File: src/rtl/gold_seq_pkg.sv
// Shared constants, state encoding and elaboration-time helpers for the Gold sequence generator.
// The helpers precompute the x1 state and the x2 jump matrix after the NC-bit warm-up.
package gold_seq_pkg;

  localparam int GS_WIDTH = 31;
  localparam int GS_NC    = 1600;
  localparam int GS_OUT_W = 2;
  localparam int GS_LEN_W = 10;

  // x1: x^31+x^3+1, x2: x^31+x^3+x^2+x+1 (bit i of the mask taps state bit i)
  localparam logic [GS_WIDTH-1:0] X1_TAPS = 31'h0000_0009;
  localparam logic [GS_WIDTH-1:0] X2_TAPS = 31'h0000_000F;
  localparam logic [GS_WIDTH-1:0] X1_SEED = 31'h0000_0001;

  typedef enum logic [1:0] {
    ST_IDLE = 2'd0,
    ST_WARM = 2'd1,
    ST_RUN  = 2'd2
  } gold_state_e;

  typedef logic [GS_WIDTH-1:0][GS_WIDTH-1:0] jump_mat_t;

  function automatic logic [GS_WIDTH-1:0] lfsr_step(input logic [GS_WIDTH-1:0] s,
                                                    input logic [GS_WIDTH-1:0] taps);
    return {^(s & taps), s[GS_WIDTH-1:1]};
  endfunction

  function automatic logic [GS_WIDTH-1:0] x1_at_nc();
    logic [GS_WIDTH-1:0] s;
    s = X1_SEED;
    for (int n = 0; n < GS_NC; n++) begin
      s = lfsr_step(s, X1_TAPS);
    end
    return s;
  endfunction

  // Column j is the x2 state reached after NC steps from the unit vector e_j.
  function automatic jump_mat_t x2_jump_matrix();
    jump_mat_t m;
    logic [GS_WIDTH-1:0] s;
    m = '0;
    for (int j = 0; j < GS_WIDTH; j++) begin
      s = '0;
      s[j] = 1'b1;
      for (int n = 0; n < GS_NC; n++) begin
        s = lfsr_step(s, X2_TAPS);
      end
      m[j] = s;
    end
    return m;
  endfunction

  function automatic logic [GS_WIDTH-1:0] x2_jump(input jump_mat_t m,
                                                  input logic [GS_WIDTH-1:0] s);
    logic [GS_WIDTH-1:0] acc;
    acc = '0;
    for (int j = 0; j < GS_WIDTH; j++) begin
      acc = acc ^ (m[j] & {GS_WIDTH{s[j]}});
    end
    return acc;
  endfunction

endpackage

File: src/rtl/gold_lfsr_step.sv
// Combinational OUT_W-step unroll of one Fibonacci LFSR (shift right, feedback into MSB).
// bits[k] is state bit 0 before the k-th shift, so bit 0 is the earliest sequence bit.
module gold_lfsr_step #(
  parameter int               WIDTH = 31,
  parameter logic [WIDTH-1:0] TAPS  = WIDTH'(32'd9),
  parameter int               OUT_W = 2
) (
  input  logic [WIDTH-1:0] state_in,
  output logic [WIDTH-1:0] state_out,
  output logic [OUT_W-1:0] bits
);

  logic [WIDTH-1:0] w_s;

  always_comb begin
    w_s  = state_in;
    bits = '0;
    for (int k = 0; k < OUT_W; k++) begin
      bits[k] = w_s[0];
      w_s     = {^(w_s & TAPS), w_s[WIDTH-1:1]};
    end
    state_out = w_s;
  end

endmodule

File: src/rtl/gold_seq_gen.sv
// Gold sequence c(n) generator: discards NC warm-up bits, then streams OUT_W bits/word under valid/ready.
// Define GOLD_SEQ_JUMP_EN to replace the iterative warm-up with a single-cycle A^NC jump.
module gold_seq_gen
  import gold_seq_pkg::*;
#(
  parameter int WIDTH = GS_WIDTH,
  parameter int NC    = GS_NC,
  parameter int OUT_W = GS_OUT_W,
  parameter int LEN_W = GS_LEN_W
) (
  input  logic             clk,
  input  logic             rst,
  input  logic             start,
  input  logic [WIDTH-1:0] c_init,
  input  logic [LEN_W-1:0] len,
  output logic [OUT_W-1:0] out_bits,
  output logic             out_valid,
  input  logic             out_ready,
  output logic             busy,
  output logic             done
);

  localparam int WARM_W = $clog2(NC / OUT_W + 1);
  localparam int CNT_W  = (LEN_W > WARM_W) ? LEN_W : WARM_W;
`ifdef GOLD_SEQ_JUMP_EN
  localparam int                WARM_CYC = 1;
  localparam jump_mat_t         JUMP_M   = x2_jump_matrix();
  localparam logic [WIDTH-1:0]  X1_NC    = x1_at_nc();
`else
  localparam int                WARM_CYC = NC / OUT_W;
`endif

  gold_state_e      r_state;
  logic [WIDTH-1:0] r_x1;
  logic [WIDTH-1:0] r_x2;
  logic [CNT_W-1:0] r_cnt;
  logic [LEN_W-1:0] r_len;
  logic             r_out_valid;
  logic             r_busy;
  logic             r_done;

  logic [WIDTH-1:0] w_x1_adv;
  logic [WIDTH-1:0] w_x2_adv;
  logic [WIDTH-1:0] w_x1_warm;
  logic [WIDTH-1:0] w_x2_warm;
  logic [OUT_W-1:0] w_bits1;
  logic [OUT_W-1:0] w_bits2;
  logic             w_accept;
  logic             w_last;

  gold_lfsr_step #(.WIDTH(WIDTH), .TAPS(X1_TAPS), .OUT_W(OUT_W)) u_x1_step (
    .state_in  (r_x1),
    .state_out (w_x1_adv),
    .bits      (w_bits1)
  );

  gold_lfsr_step #(.WIDTH(WIDTH), .TAPS(X2_TAPS), .OUT_W(OUT_W)) u_x2_step (
    .state_in  (r_x2),
    .state_out (w_x2_adv),
    .bits      (w_bits2)
  );

`ifdef GOLD_SEQ_JUMP_EN
  assign w_x1_warm = X1_NC;
  assign w_x2_warm = x2_jump(JUMP_M, r_x2);
`else
  assign w_x1_warm = w_x1_adv;
  assign w_x2_warm = w_x2_adv;
`endif

  assign w_accept  = r_out_valid & out_ready;
  assign w_last    = (r_cnt + CNT_W'(32'd1)) == CNT_W'(r_len);

  // Bits are only meaningful while a word is offered; forced to 0 otherwise.
  assign out_bits  = r_out_valid ? (w_bits1 ^ w_bits2) : '0;
  assign out_valid = r_out_valid;
  assign busy      = r_busy;
  assign done      = r_done;

  // Sequencer FSM: start has priority over every state; r_cnt counts warm-up cycles, then words.
  always_ff @(posedge clk or negedge rst) begin
    if (!rst) begin
      r_state     <= ST_IDLE;
      r_x1        <= X1_SEED;
      r_x2        <= '0;
      r_cnt       <= '0;
      r_len       <= '0;
      r_out_valid <= 1'b0;
      r_busy      <= 1'b0;
      r_done      <= 1'b0;
    end else begin
      r_done <= 1'b0;
      if (start) begin
        r_x1        <= X1_SEED;
        r_x2        <= c_init;
        r_cnt       <= '0;
        r_len       <= len;
        r_out_valid <= 1'b0;
        if (len == '0) begin
          r_state <= ST_IDLE;
          r_busy  <= 1'b0;
          r_done  <= 1'b1;
        end else begin
          r_state <= ST_WARM;
          r_busy  <= 1'b1;
        end
      end else begin
        case (r_state)
          ST_IDLE: begin
            r_out_valid <= 1'b0;
            r_busy      <= 1'b0;
          end
          ST_WARM: begin
            if (r_cnt < CNT_W'(WARM_CYC)) begin
              r_x1  <= w_x1_warm;
              r_x2  <= w_x2_warm;
              r_cnt <= r_cnt + CNT_W'(32'd1);
            end else begin
              r_state     <= ST_RUN;
              r_out_valid <= 1'b1;
              r_cnt       <= '0;
            end
          end
          ST_RUN: begin
            if (w_accept) begin
              r_x1 <= w_x1_adv;
              r_x2 <= w_x2_adv;
              if (w_last) begin
                r_state     <= ST_IDLE;
                r_out_valid <= 1'b0;
                r_busy      <= 1'b0;
                r_done      <= 1'b1;
                r_cnt       <= '0;
              end else begin
                r_cnt <= r_cnt + CNT_W'(32'd1);
              end
            end else begin
              r_cnt <= r_cnt;
            end
          end
          default: begin
            r_state     <= ST_IDLE;
            r_out_valid <= 1'b0;
            r_busy      <= 1'b0;
          end
        endcase
      end
    end
  end

endmodule

File: config.mk
export PLATFORM = ihp-sg13g2
export DESIGN_NAME = gold_seq_gen
export DESIGN_NICKNAME = d
export VERILOG_FILES = /design/src/rtl/gold_seq_pkg.sv /design/src/rtl/gold_lfsr_step.sv /design/src/rtl/gold_seq_gen.sv
export SDC_FILE = /design/constraint.sdc
export NUM_CORES = 1
export LEC_CHECK = 0
export BUFFER_PORTS_ARGS = -buffer_cell sg13g2_buf_2
export CORE_MARGIN = 20
export CORE_UTILIZATION = 50
export CTS_CLUSTER_SIZE = 7
export DETAILED_ROUTE_END_ITERATION = 10
export GPL_TIMING_DRIVEN = 0
export PLACE_DENSITY_LB_ADDON = 0.12
export SLEW_MARGIN = 15
export SYNTH_ARGS = -nofsm -noshare
export SYNTH_HDL_FRONTEND = slang
export SYNTH_HIERARCHICAL = 1
export SYNTH_SLANG_ARGS = --single-unit
File: constraint.sdc
create_clock -name clk -period 1.34 [get_ports clk]
set_input_delay 0.268 -clock clk [delete_from_list [all_inputs] [get_ports clk]]
set_output_delay 0.268 -clock clk [all_outputs]
set_load 0.02 [all_outputs]
==> summary.txt, run 1 <==
Status
  • Status: finished, violations left
  • Violations in the final reports: max-fanout violations, negative setup slack

Drt
  • Routed vias: 4164
  • Sum of Metal3 wire segment lengths after detailed routing: 7263 um
  • Average wire per standard cell: between 20 and 25 um
  • Number of DRC markers after the initial detailed-route iteration: between 200 and 250
  • Detailed-route DRC error count: 0
  • DRT Pass-1 Iters: 5
  • Wire length the detailed router placed on Metal2: around 9100 um
  • Total wirelength of the detailed-routed design: 16980 um
  • Number of vias per cell: ~6
  • Metal4 wire len: about 570 um
  • Number of nets still failing antenna checks after routing: 0

Timing
  • Setup repair after global routing missed its margin: true
  • Total count of hold-check failures in the final report: 0
  • Final setup violation count: 14
  • Number of max-fanout violations in the final report: 1
  • Headroom to the max-slew limit: about 87%
  • Fmax: between 600 and 700 MHz
  • Worst-Margin Slew: roughly 0.32 ns
  • Minimum clock period: ~1.6 ns
  • Final slew viol count: 0
  • Crit path setup slack, layout: -0.2676 ns
  • Sum Neg Setup Slack: -3.184 ns
  • Final period util: 120.0%
  • Max Clock Skew: between 0.01 and 0.015 ns

Critical path
  • Delay of the slowest cell on the worst path: 0.19 ns
  • Crit path capture type: flop
  • CP cell instances: buf_8 > buf_16 > and4_1 > buf_8 > buf_1 > nand3_1 > nand4_1 > o21ai_1 > buf_2 > buf_1 > nand4_1 > nand2_2 > buf_8 > o21ai_1
  • CP top delay family: buffers and inverters
  • Slowest-stage cell, CP: dfrbpq_2
  • Data required, critical path: about 1.6 ns
  • Type of origin of the critical path: flop
  • Cell repeated most along the worst path: buf_8
  • Critical path class: flop to flop
  • Depth of the most critical reg-to-reg path: 14
  • Buf+Inv Stages, Crit Path: 7
  • Arrival time of the worst setup path: between 1.5 and 2 ns
  • Launching point of the worst reg2reg path: r_cnt[0]
  • Beginning of the critical path: r_cnt[0]
  • Stages on the worst setup path: 14
  • Critical Path Fanout Max: 8

CTS
  • Total number of H-tree levels: 4
  • Clock root buffer: buf_4
  • Total CTS buffers: 17
  • Number of clock sinks: just under 90
  • CTS tree: built
  • Clock-pin slew of the registers on the worst-case setup and hold paths: 0.04 ns
  • Source-to-sink clock delay at the later pin of the worst-skew pair: 0.34 ns
  • Max clock buf depth: 2

Synth
  • Synth Register Bits: 87
  • Compound-cell area share of the yosys netlist: between 10 and 15%
  • Ys Warns: 5
  • Fraction of synthesized cell area taken by the top area cell type: between 40 and 50%
  • Main combinational cell family by area after synthesis: simple AND/OR/NAND/NOR gates
  • Synth area leader: dfrbpq_1
  • Synthesized netlist net count: just over 600
  • Most common flop cell mapped by yosys: dfrbpq_1
  • Number of cells produced by synthesis: between 500 and 600
  • Cell area after synthesis: between 0.008 and 0.009 mm2
  • Simple-gate area share of the yosys netlist: 21.58%
  • Multiplexer share of the synthesized area: between 2 and 2.5%
  • Post-synthesis share of cell area spent on xor and xnor gates: 2.354%
  • Average cell area after synthesis: 15.39 um2
  • Ranking of synthesized cells by area: dfrbpq_1, o21ai_1, buf_1, nand2_1, nand2b_1
  • Fraction of the yosys area taken by sequential cells: just under 50%
  • Unique masters post-synth: 35

Power
  • Peak supply drop: about 7.7 mV
  • Power per Cell Area: a little under 600 mW/mm2
  • Leakage power: about 470 nW

Die
  • Effective utilization at floorplan: 51.26%
  • Tap Count: 0
  • Die outline width: around 170 um
  • Die Outline Area: around 0.029 mm2
  • Top Ports: 50
  • Overall die height: around 170 um
  • Placement row count: 34
  • Area of the core: between 0.015 and 0.02 mm2

Global routing
  • Number of antenna violations at the first check in global routing: 0
  • Pin count of the biggest net entering global routing: 17
  • Number of global-route vias before repair: 4289
  • Global-route wire length before repair: 26570 um
  • Global-route usage over all layers: 7.883%
  • Global route overflow: 0

Place
  • Detailed-placement wirelength estimate: 12230 um
  • Post-Place Cells: ~660
  • Routability cong.: 0.4541
  • Placed cell area: roughly 0.0094 mm2
  • IO Port Bufs: 48

Final layout
  • Synth-to-layout area growth: 20.30%
  • Area of all placed cells without fillers: 0.01039 mm2
  • Final standard cell count with taps included and fillers excluded: 700
  • Final antenna diode count: 0
  • Net count reported at finish: ~740
  • Proportion of layout cells with a drive suffix above 1: 17.29%

Hold path
  • Worst min path class: input pin to flop
  • Number of cells traversed by the worst hold path: 3
  • Hold path startpoint: len[0]

Flow run
  • Max capacitance violation total: 0
[cells by family after synthesis]
group,Yosys count
flops,87
mux,10
xor+xnor,14
compound gates,128
buf+inv,107
simple gates,215
[registers in the layout (all words and copies together), names as in the netlist]
register and cells:
r_len 10, out_valid 1, done 1, r_state 2
r_x2 31, busy 1, r_cnt 10, r_x1 31
[report_power, final]
part           internal, W  switching [W]
sequential         0.00373      0.0000728
clock             0.000921       0.000688
combinational     0.000403       0.000327
total              0.00505        0.00109
[per-layer routing]
metal	global-route usage, %	share of wire [%]
Metal4	0.2203	3.4
Metal3	12.10	43
Metal5	0	0
Metal2	20.19	54
[timing repair]
action / 4_1_cts / 5_1_grt
resized for setup: 37 / 33
setup endpoints to repair: 72 / 71
hold buffers: 0 / 0
setup buffers: 15 / 7
pin swaps: 17 / 12
hold endpoints to repair: 0 / 0
[cell usage in the layout, fill, tap and decap left out, types with 2 or more instances in the layout]
cell type	n
a21o_1	3
a21oi_1	39
a21oi_2	2
a221oi_1	2
a22oi_1	2
and2_1	4
buf_1	123
buf_16	4
buf_2	58
buf_4	8
buf_8	36
dfrbpq_1	84
dfrbpq_2	3
inv_1	17
mux2_1	9
nand2_1	75
nand2_2	2
nand2b_1	42
nand3_1	10
nand3b_1	3
nand4_1	14
nor2_1	10
nor2_2	2
nor2b_1	38
nor3_1	3
nor4_1	3
o21ai_1	79
or2_2	2
or3_1	2
xnor2_1	10
xor2_1	4
[metrics by stage]
step	total power (W)	setup slack, ns	hold slack [ns]	util (%)
6_report	0.006143	-0.2676	0.1155	61.67
5_1_grt	0.006361	-0.3671	0.09477	61.67
4_1_cts	0.006111	-0.1298	0.1065	59.84
3_5_place_dp	0.004468	-0.5114	0.2735	55.83
3_3_place_gp	0.004415	-0.2814	0.2698	53.85
2_1_floorplan	0.004242	0.01640	0.2603	-
[path summary, 6_finish.rpt]
check | endpoint | slack [ns]
hold reg to reg | r_x1[14] | 0.28
setup / recovery | r_cnt[8] | -0.27
hold / removal | r_len[0] | 0.12
min in group asynchronous | r_len[0] | 0.34
setup reg to reg | r_cnt[8] | -0.27
max in group asynchronous | r_len[4] | 0.40
[cell usage after synthesis (3+ instances only)]
| master | number |
|---|---|
| a21o_1 | 3 |
| nor4_1 | 3 |
| nor2_1 | 10 |
| nor3_1 | 3 |
| o21ai_1 | 79 |
| xnor2_1 | 10 |
| nand2b_1 | 42 |
| nand4_1 | 14 |
| nand3b_1 | 3 |
| inv_1 | 8 |
| nand2_1 | 76 |
| mux2_1 | 9 |
| and2_1 | 4 |
| nand3_1 | 10 |
| dfrbpq_1 | 87 |
| buf_4 | 4 |
| xor2_1 | 4 |
| nor2b_1 | 39 |
| buf_1 | 87 |
| a21oi_1 | 41 |
| buf_8 | 6 |
[layout make-up]
cell class	instances	area [um2]
Clock inverter	9	48.99
Inverter	8	43.55
Buffer	98	945.3
Fill cell	901	6456
Multi-Input combinational cell	367	3460
Clock buffer	17	391.9
Timing Repair Buffer	114	1228
Sequential cell	87	4267
[worst reg2reg max path, stage delays in order (launching register included)]
cell	delay, ns
dfrbpq_2	0.19
buf_8	0.08
buf_16	0.07
and4_1	0.10
buf_8	0.08
buf_1	0.07
nand3_1	0.04
nand4_1	0.11
o21ai_1	0.13
buf_2	0.12
buf_1	0.08
nand4_1	0.16
nand2_2	0.08
buf_8	0.10
o21ai_1	0.06
Power figures use the tool's default switching activity.
==> run 2: changes to the inputs <==
--- a/config.mk
+++ b/config.mk
@@ -13,2 +13,3 @@
 export GPL_TIMING_DRIVEN = 0
+export HOLD_SLACK_MARGIN = 0.06
 export PLACE_DENSITY_LB_ADDON = 0.12
==> constraint.sdc (replaced) <==
create_clock -name clk -period 1.34 [get_ports clk]
set_input_delay 0.134 -clock clk [delete_from_list [all_inputs] [get_ports clk]]
set_output_delay 0.134 -clock clk [all_outputs]
set_load 0.02 [all_outputs]
==> run 2 against run 1 <==
First-iteration DRC count rose by 3.4%. Sequential power barely moved. Via count rose by 4.1%. Fmax grew 2.2%. Clock-buffer cell count unchanged. Critical path type unchanged. Clock power is essentially flat. The flow still finishes with violations (max-fanout violations, negative setup slack). Utilization grew 4.0 points. Largest cell class unchanged. Combinational power increased by 11%. Total power is 1.3% higher. Worst setup slack gained 0.034 ns. Highest routed layer unchanged. Die area unchanged.
==> summary.txt, run 2 (same netlist as run 1, synthesis figures left out) <==
Status
  • Status: finished, violations left
  • Violations in the final reports: max-fanout violations, negative setup slack

Final layout
  • Top flop regs: r_x1 x31, r_x2 x31
  • Final antenna diode count: 0
  • Area of all placed cells without fillers: about 0.011 mm2
  • Leading cell type in the layout, fill and taps excluded: buf_1
  • Most frequent cells in the layout: buf_1, dfrbpq_1, o21ai_1
  • Synth-to-layout area growth: 28.12%
  • Net count reported at finish: between 700 and 800
  • Proportion of layout cells with a drive suffix above 1: approximately 17%

Critical path
  • Reg2reg setup slack: -0.23 ns
  • Critical Path Fanout Max: 8
  • Data required, critical path: around 1.6 ns
  • Reg-to-reg endpoint: r_cnt[8]
  • Critical path class: flop to flop
  • Launching point of the worst reg2reg path: r_cnt[0]
  • Depth of the most critical reg-to-reg path: 12
  • Crit path capture type: flop
  • Type of origin of the critical path: flop
  • Arrival time of the worst setup path: 1.79 ns

Power
  • Tot Pwr: between 0.006 and 0.007 W
  • Leakage power: about 440 nW
  • Power per Cell Area: approximately 560 mW/mm2
  • Peak supply drop: 6.849 mV

Drt
  • Total wirelength of the detailed-routed design: roughly 18000 um
  • Number of nets still failing antenna checks after routing: 0
  • Number of vias per cell: 5.852
  • Sum of Metal3 wire segment lengths after detailed routing: 7413 um
  • Average wire per standard cell: 23.74 um
  • DRT Pass-1 Iters: 4
  • Wire length the detailed router placed on Metal2: 9657 um
  • Metal4 wire len: around 520 um
  • Routed vias: approximately 4300
  • Number of DRC markers after the initial detailed-route iteration: around 240
  • Detailed-route DRC error count: 0

Timing
  • Total count of hold-check failures in the final report: 0
  • Fmax: approximately 640 MHz
  • Worst hold slack: roughly 0.19 ns
  • Crit path setup slack, layout: -0.2337 ns
  • Setup repair after global routing missed its margin: true
  • Minimum clock period: about 1.6 ns
  • Sum Neg Setup Slack: -2.763 ns
  • Final slew viol count: 0
  • Headroom to the max-slew limit: a little under 90%
  • Final setup violation count: 14
  • Worst-Margin Slew: 0.3013 ns
  • Final period util: 117.4%
  • Number of max-fanout violations in the final report: 1
  • Max Clock Skew: just over 0.01 ns

Place
  • Placed cell area: approximately 0.0094 mm2
  • IO Port Bufs: 48
  • Routability cong.: 0.4541
  • Detailed-placement wirelength estimate: roughly 12000 um

Global routing
  • Global-route usage over all layers: between 8 and 9%
  • Number of antenna violations at the first check in global routing: 0
  • Number of global-route vias before repair: ~4500
  • Global-route wire length before repair: 27580 um
  • Pin count of the biggest net entering global routing: 17
  • Global route overflow: 0

Hold path
  • Worst min path class: input pin to async pin

Die
  • Top Ports: 50
  • Effective utilization at floorplan: 51.26%
  • Tap Count: 0
  • Die Outline Area: about 0.03 mm2
  • Placement row count: 34
  • Area of the core: between 0.015 and 0.02 mm2
  • Overall die height: 171.4 um
  • Die outline width: around 170 um

CTS
  • Clock-pin slew of the registers on the worst-case setup and hold paths: approximately 0.04 ns
  • CTS tree: built
  • Number of clock sinks: between 80 and 90
  • Source-to-sink clock delay at the later pin of the worst-skew pair: about 0.34 ns
  • Total number of H-tree levels: 4
  • Max clock buf depth: 2
  • Clock root buffer: buf_4
  • Total CTS buffers: 17

Flow run
  • Max capacitance violation total: 0
## run 2: through the flow
stage	utilization [%]	instances	setup slack (ns)
3_3_place_gp	53.85	609	-0.1779
5_1_grt	65.68	741	-0.3685
4_1_cts	63.91	735	-0.1298
2_1_floorplan	-	561	0.01640
6_report	65.68	741	-0.2337
3_5_place_dp	55.83	655	-0.5114
## run 2: cell type report
type / count / area [um2]
fill: 846 / 5781
inverter: 8 / 43.55
clock buffer: 17 / 391.9
multi-input combinational: 367 / 3460
clock inverter: 9 / 48.99
buffer: 98 / 945.3
timing repair buffer: 155 / 1903
sequential: 87 / 4267
## run 2: repair_timing
action / in CTS / in global routing
resized for setup: 37 / 36
endpoints found under the setup margin: 72 / 81
endpoints found under the hold margin: 43 / 0
pin swaps: 17 / 13
cloned: 0 / 0
hold buffers: 42 / 0
setup buffers: 15 / 6
## run 2: how the worst max path moves through the flow
| stage | startpoint | to | slack [ns] |
|---|---|---|---|
| floorplan | r_cnt[1] | done | 0.02 |
| global placement | r_cnt[1] | r_cnt[8] | -0.18 |
| detailed placement | r_cnt[1] | r_cnt[1] | -0.51 |
| CTS | r_cnt[1] | done | -0.13 |
| global route | r_cnt[1] | r_cnt[8] | -0.37 |
| finish | r_cnt[0] | r_cnt[8] | -0.23 |
## run 2: metal layers
layer / up-vias / GRT usage, % / share of wire, %
Metal1: 2237 / - / -
Metal3: 109 / 12.44 / 42
Metal5: - / 0 / 0
Metal4: 0 / 0.2203 / 2.9
Metal2: 1990 / 21.02 / 55
## run 2: power by group
group          switching, W  internal [W]  total [W]
Sequential        0.0000728       0.00373    0.00380
Clock              0.000689      0.000921    0.00161
Combinational      0.000340      0.000467   0.000808
Total               0.00110       0.00512    0.00622
## run 2: critical path, stage by stage, from the launching register on
cell	delay, ns
dfrbpq_2	0.20
buf_1	0.07
nand4_1	0.11
buf_4	0.12
o21ai_1	0.09
nand4_1	0.14
o21ai_1	0.13
buf_2	0.11
buf_1	0.08
nand4_1	0.16
nand2_2	0.08
buf_8	0.10
o21ai_1	0.06
==> run 3: changes to the inputs <==
Settings changed: SETUP_SLACK_MARGIN set to 0.02.
==> run 3 against run 2 <==
The flow still finishes with violations (max-fanout violations, negative setup slack). Combinational power barely moved. Critical path depth fell by 1. Sequential power barely moved. Cell area barely moved. Flip-flop and latch count did not move. Fmax rose by 3.9%. Critical endpoint is now done.
==> summary.txt, run 3 (same netlist as run 1, synthesis figures left out) <==
Timing
  • Crit path setup slack, layout: -0.1743 ns
  • Final setup violation count: 14
  • Worst hold slack: approximately 0.18 ns
  • Sum Neg Setup Slack: -1.898 ns
  • Minimum clock period: around 1.5 ns
  • Number of max-fanout violations in the final report: 1
  • Max Clock Skew: about 0.0048 ns
  • Final slew viol count: 0
  • Headroom to the max-slew limit: slightly below 90%
  • Fmax: between 600 and 700 MHz
  • Worst-Margin Slew: ~0.26 ns
  • Setup repair after global routing missed its margin: true
  • Final period util: 113.0%
  • Total count of hold-check failures in the final report: 0

Die
  • Effective utilization at floorplan: between 50% and 60%
  • Area of the core: about 0.017 mm2
  • Tap Count: 0
  • Die Outline Area: roughly 0.029 mm2
  • Placement row count: 34
  • Top Ports: 50
  • Die outline width: around 170 um
  • Overall die height: 171.4 um

Global routing
  • Routing usage on Metal3: 12.04%
  • Global-route usage over all layers: 8.048%
  • Number of antenna violations at the first check in global routing: 0
  • Pin count of the biggest net entering global routing: 17
  • Number of global-route vias before repair: around 4400
  • Metal4 Use GR: 0%
  • Grt peak-use layer: Metal2
  • Global route overflow: 0
  • Global-route track usage on Metal2: 21.24%
  • Global-route wire length before repair: approximately 27000 um

Critical path
  • Critical path class: flop to flop
  • Type of origin of the critical path: flop
  • Delay of the slowest cell on the worst path: around 0.21 ns
  • CP cell instances: buf_8 > buf_1 > nor2b_1 > nand4_1 > a21o_2 > nand3_1 > nand4_1 > buf_4 > buf_1 > nand2b_1 > and2_1
  • Critical Path Fanout Max: 8
  • Slowest-stage cell, CP: dfrbpq_1
  • Crit path capture type: flop
  • Data required, critical path: 1.55 ns
  • Arrival time of the worst setup path: 1.73 ns

Final layout
  • Final standard cell utilization of the core: between 60% and 70%
  • Top flop regs: r_x1 x31, r_x2 x31
  • Synth-to-layout area growth: 28.18%
  • Leading cell type in the layout, fill and taps excluded: buf_1
  • Net count reported at finish: 776
  • Final antenna diode count: 0
  • Most frequent cells in the layout: buf_1, dfrbpq_1, o21ai_1
  • Proportion of layout cells with a drive suffix above 1: 16.40%

Place
  • Routability cong.: between 0.4 and 0.5
  • IO Port Bufs: 48
  • Detailed-placement wirelength estimate: between 10000 and 15000 um

Hold path
  • Worst min path class: input pin to async pin

CTS
  • Total CTS buffers: 17
  • Total number of H-tree levels: 4
  • Clock-pin slew of the registers on the worst-case setup and hold paths: about 0.040 ns
  • Source-to-sink clock delay at the later pin of the worst-skew pair: approximately 0.34 ns
  • Number of clock sinks: 87
  • Clock root buffer: buf_4
  • Max clock buf depth: 2
  • CTS tree: built

Drt
  • Detailed-route DRC error count: 0
  • Number of vias per cell: between 5 and 6
  • Average wire per standard cell: roughly 23 um
  • DRT Pass-1 Iters: 4
  • Number of nets still failing antenna checks after routing: 0
  • Number of DRC markers after the initial detailed-route iteration: around 220
  • Total wirelength of the detailed-routed design: between 15000 and 20000 um
  • Routed vias: 4333

Power
  • Leakage power: ~450 nW
  • Power per Cell Area: 561.5 mW/mm2
  • Proportion of power drawn by flip-flops and latches: 61.2%
  • Peak supply drop: around 8.5 mV
  • Net switching power: 0.001091 W
  • Int Power: 0.005122 W
  • Combinational group share of total power: 13.0%
  • Sw frac: between 15 and 20%
  • Clock Power Share: 25.8%

Status
  • Status: finished, violations left
  • Violations in the final reports: max-fanout violations, negative setup slack

Flow run
  • Max capacitance violation total: 0
[run 3: changes by cell type in the layout (fill, tap and decap cells not counted)]
cell    previous run  this run
buf_16             4         2
buf_8             35        43
buf_4              9         7
buf_2             61        54
[run 3: critical path: cells and delay by family, from the launching register on]
| kind | cells | cell delay [ns] |
|---|---|---|
| and+or+nand+nor | 6 | 0.58 |
| buffers and inverters | 4 | 0.44 |
| AOI/OAI and AO/OA | 1 | 0.16 |
| DFF | 1 | 0.21 |
[run 3: per-stage QoR]
step / std cells / instance area [um2] / total power [W] / setup slack, ns
6_report: 738 / 11070 / 0.006214 / -0.1743
5_1_grt: 738 / 11070 / 0.006427 / -0.3219
2_1_floorplan: 561 / 8633 / 0.004242 / 0.02364
3_3_place_gp: 609 / 9068 / 0.004415 / -0.1710
3_5_place_dp: 655 / 9402 / 0.004463 / -0.5001
4_1_cts: 736 / 10770 / 0.006176 / -0.1305
[run 3: per-layer routing]
layer   up-vias  routed length (um)
Metal3      109                7288
Metal2     1985                9268
Metal1     2237                   -
Metal4        2                 676
Metal5        -                   1
[run 3: final timing paths]
check | slack (ns) | startpoint | cells past startpoint | to
min in group clk | 0.24 | out_ready | 5 | busy
max in group asynchronous | 0.55 | rst | 4 | r_cnt[2]
hold reg to reg | 0.28 | r_x1[22] | 2 | r_x1[22]
setup reg to reg | -0.17 | r_cnt[6] | 11 | done
setup / recovery | -0.17 | r_cnt[6] | 11 | done
hold / removal | 0.18 | rst | 2 | r_len[0]
[run 3: cell type report]
type                       instances  area, um2
timing repair buffer             153       1896
buffer                            97      958.0
inverter                           8      43.55
clock buffer                      17      391.9
clock inverter                     9      48.99
fill                             829       5775
sequential                        87       4267
multi-input combinational        367       3460
[run 3: power by group through the flow]
| stage | sequential (W) | clock [W] | combinational [W] |
|---|---|---|---|
| 3_3_place_gp | 0.00383 | 0 | 0.000580 |
| 6_report | 0.00380 | 0.00160 | 0.000807 |
| 2_1_floorplan | 0.00382 | 0 | 0.000423 |
| 5_1_grt | 0.00382 | 0.00173 | 0.000878 |
| 3_5_place_dp | 0.00384 | 0 | 0.000627 |
| 4_1_cts | 0.00380 | 0.00163 | 0.000743 |
[run 3: timing repair]
| item | in CTS | in global routing |
|---|---|---|
| pin swaps | 14 | 6 |
| hold buffers | 42 | 0 |
| endpoints found under the setup margin | 75 | 78 |
| setup buffers | 15 | 3 |
| resized for setup | 38 | 40 |
| hold endpoints to repair | 42 | 0 |
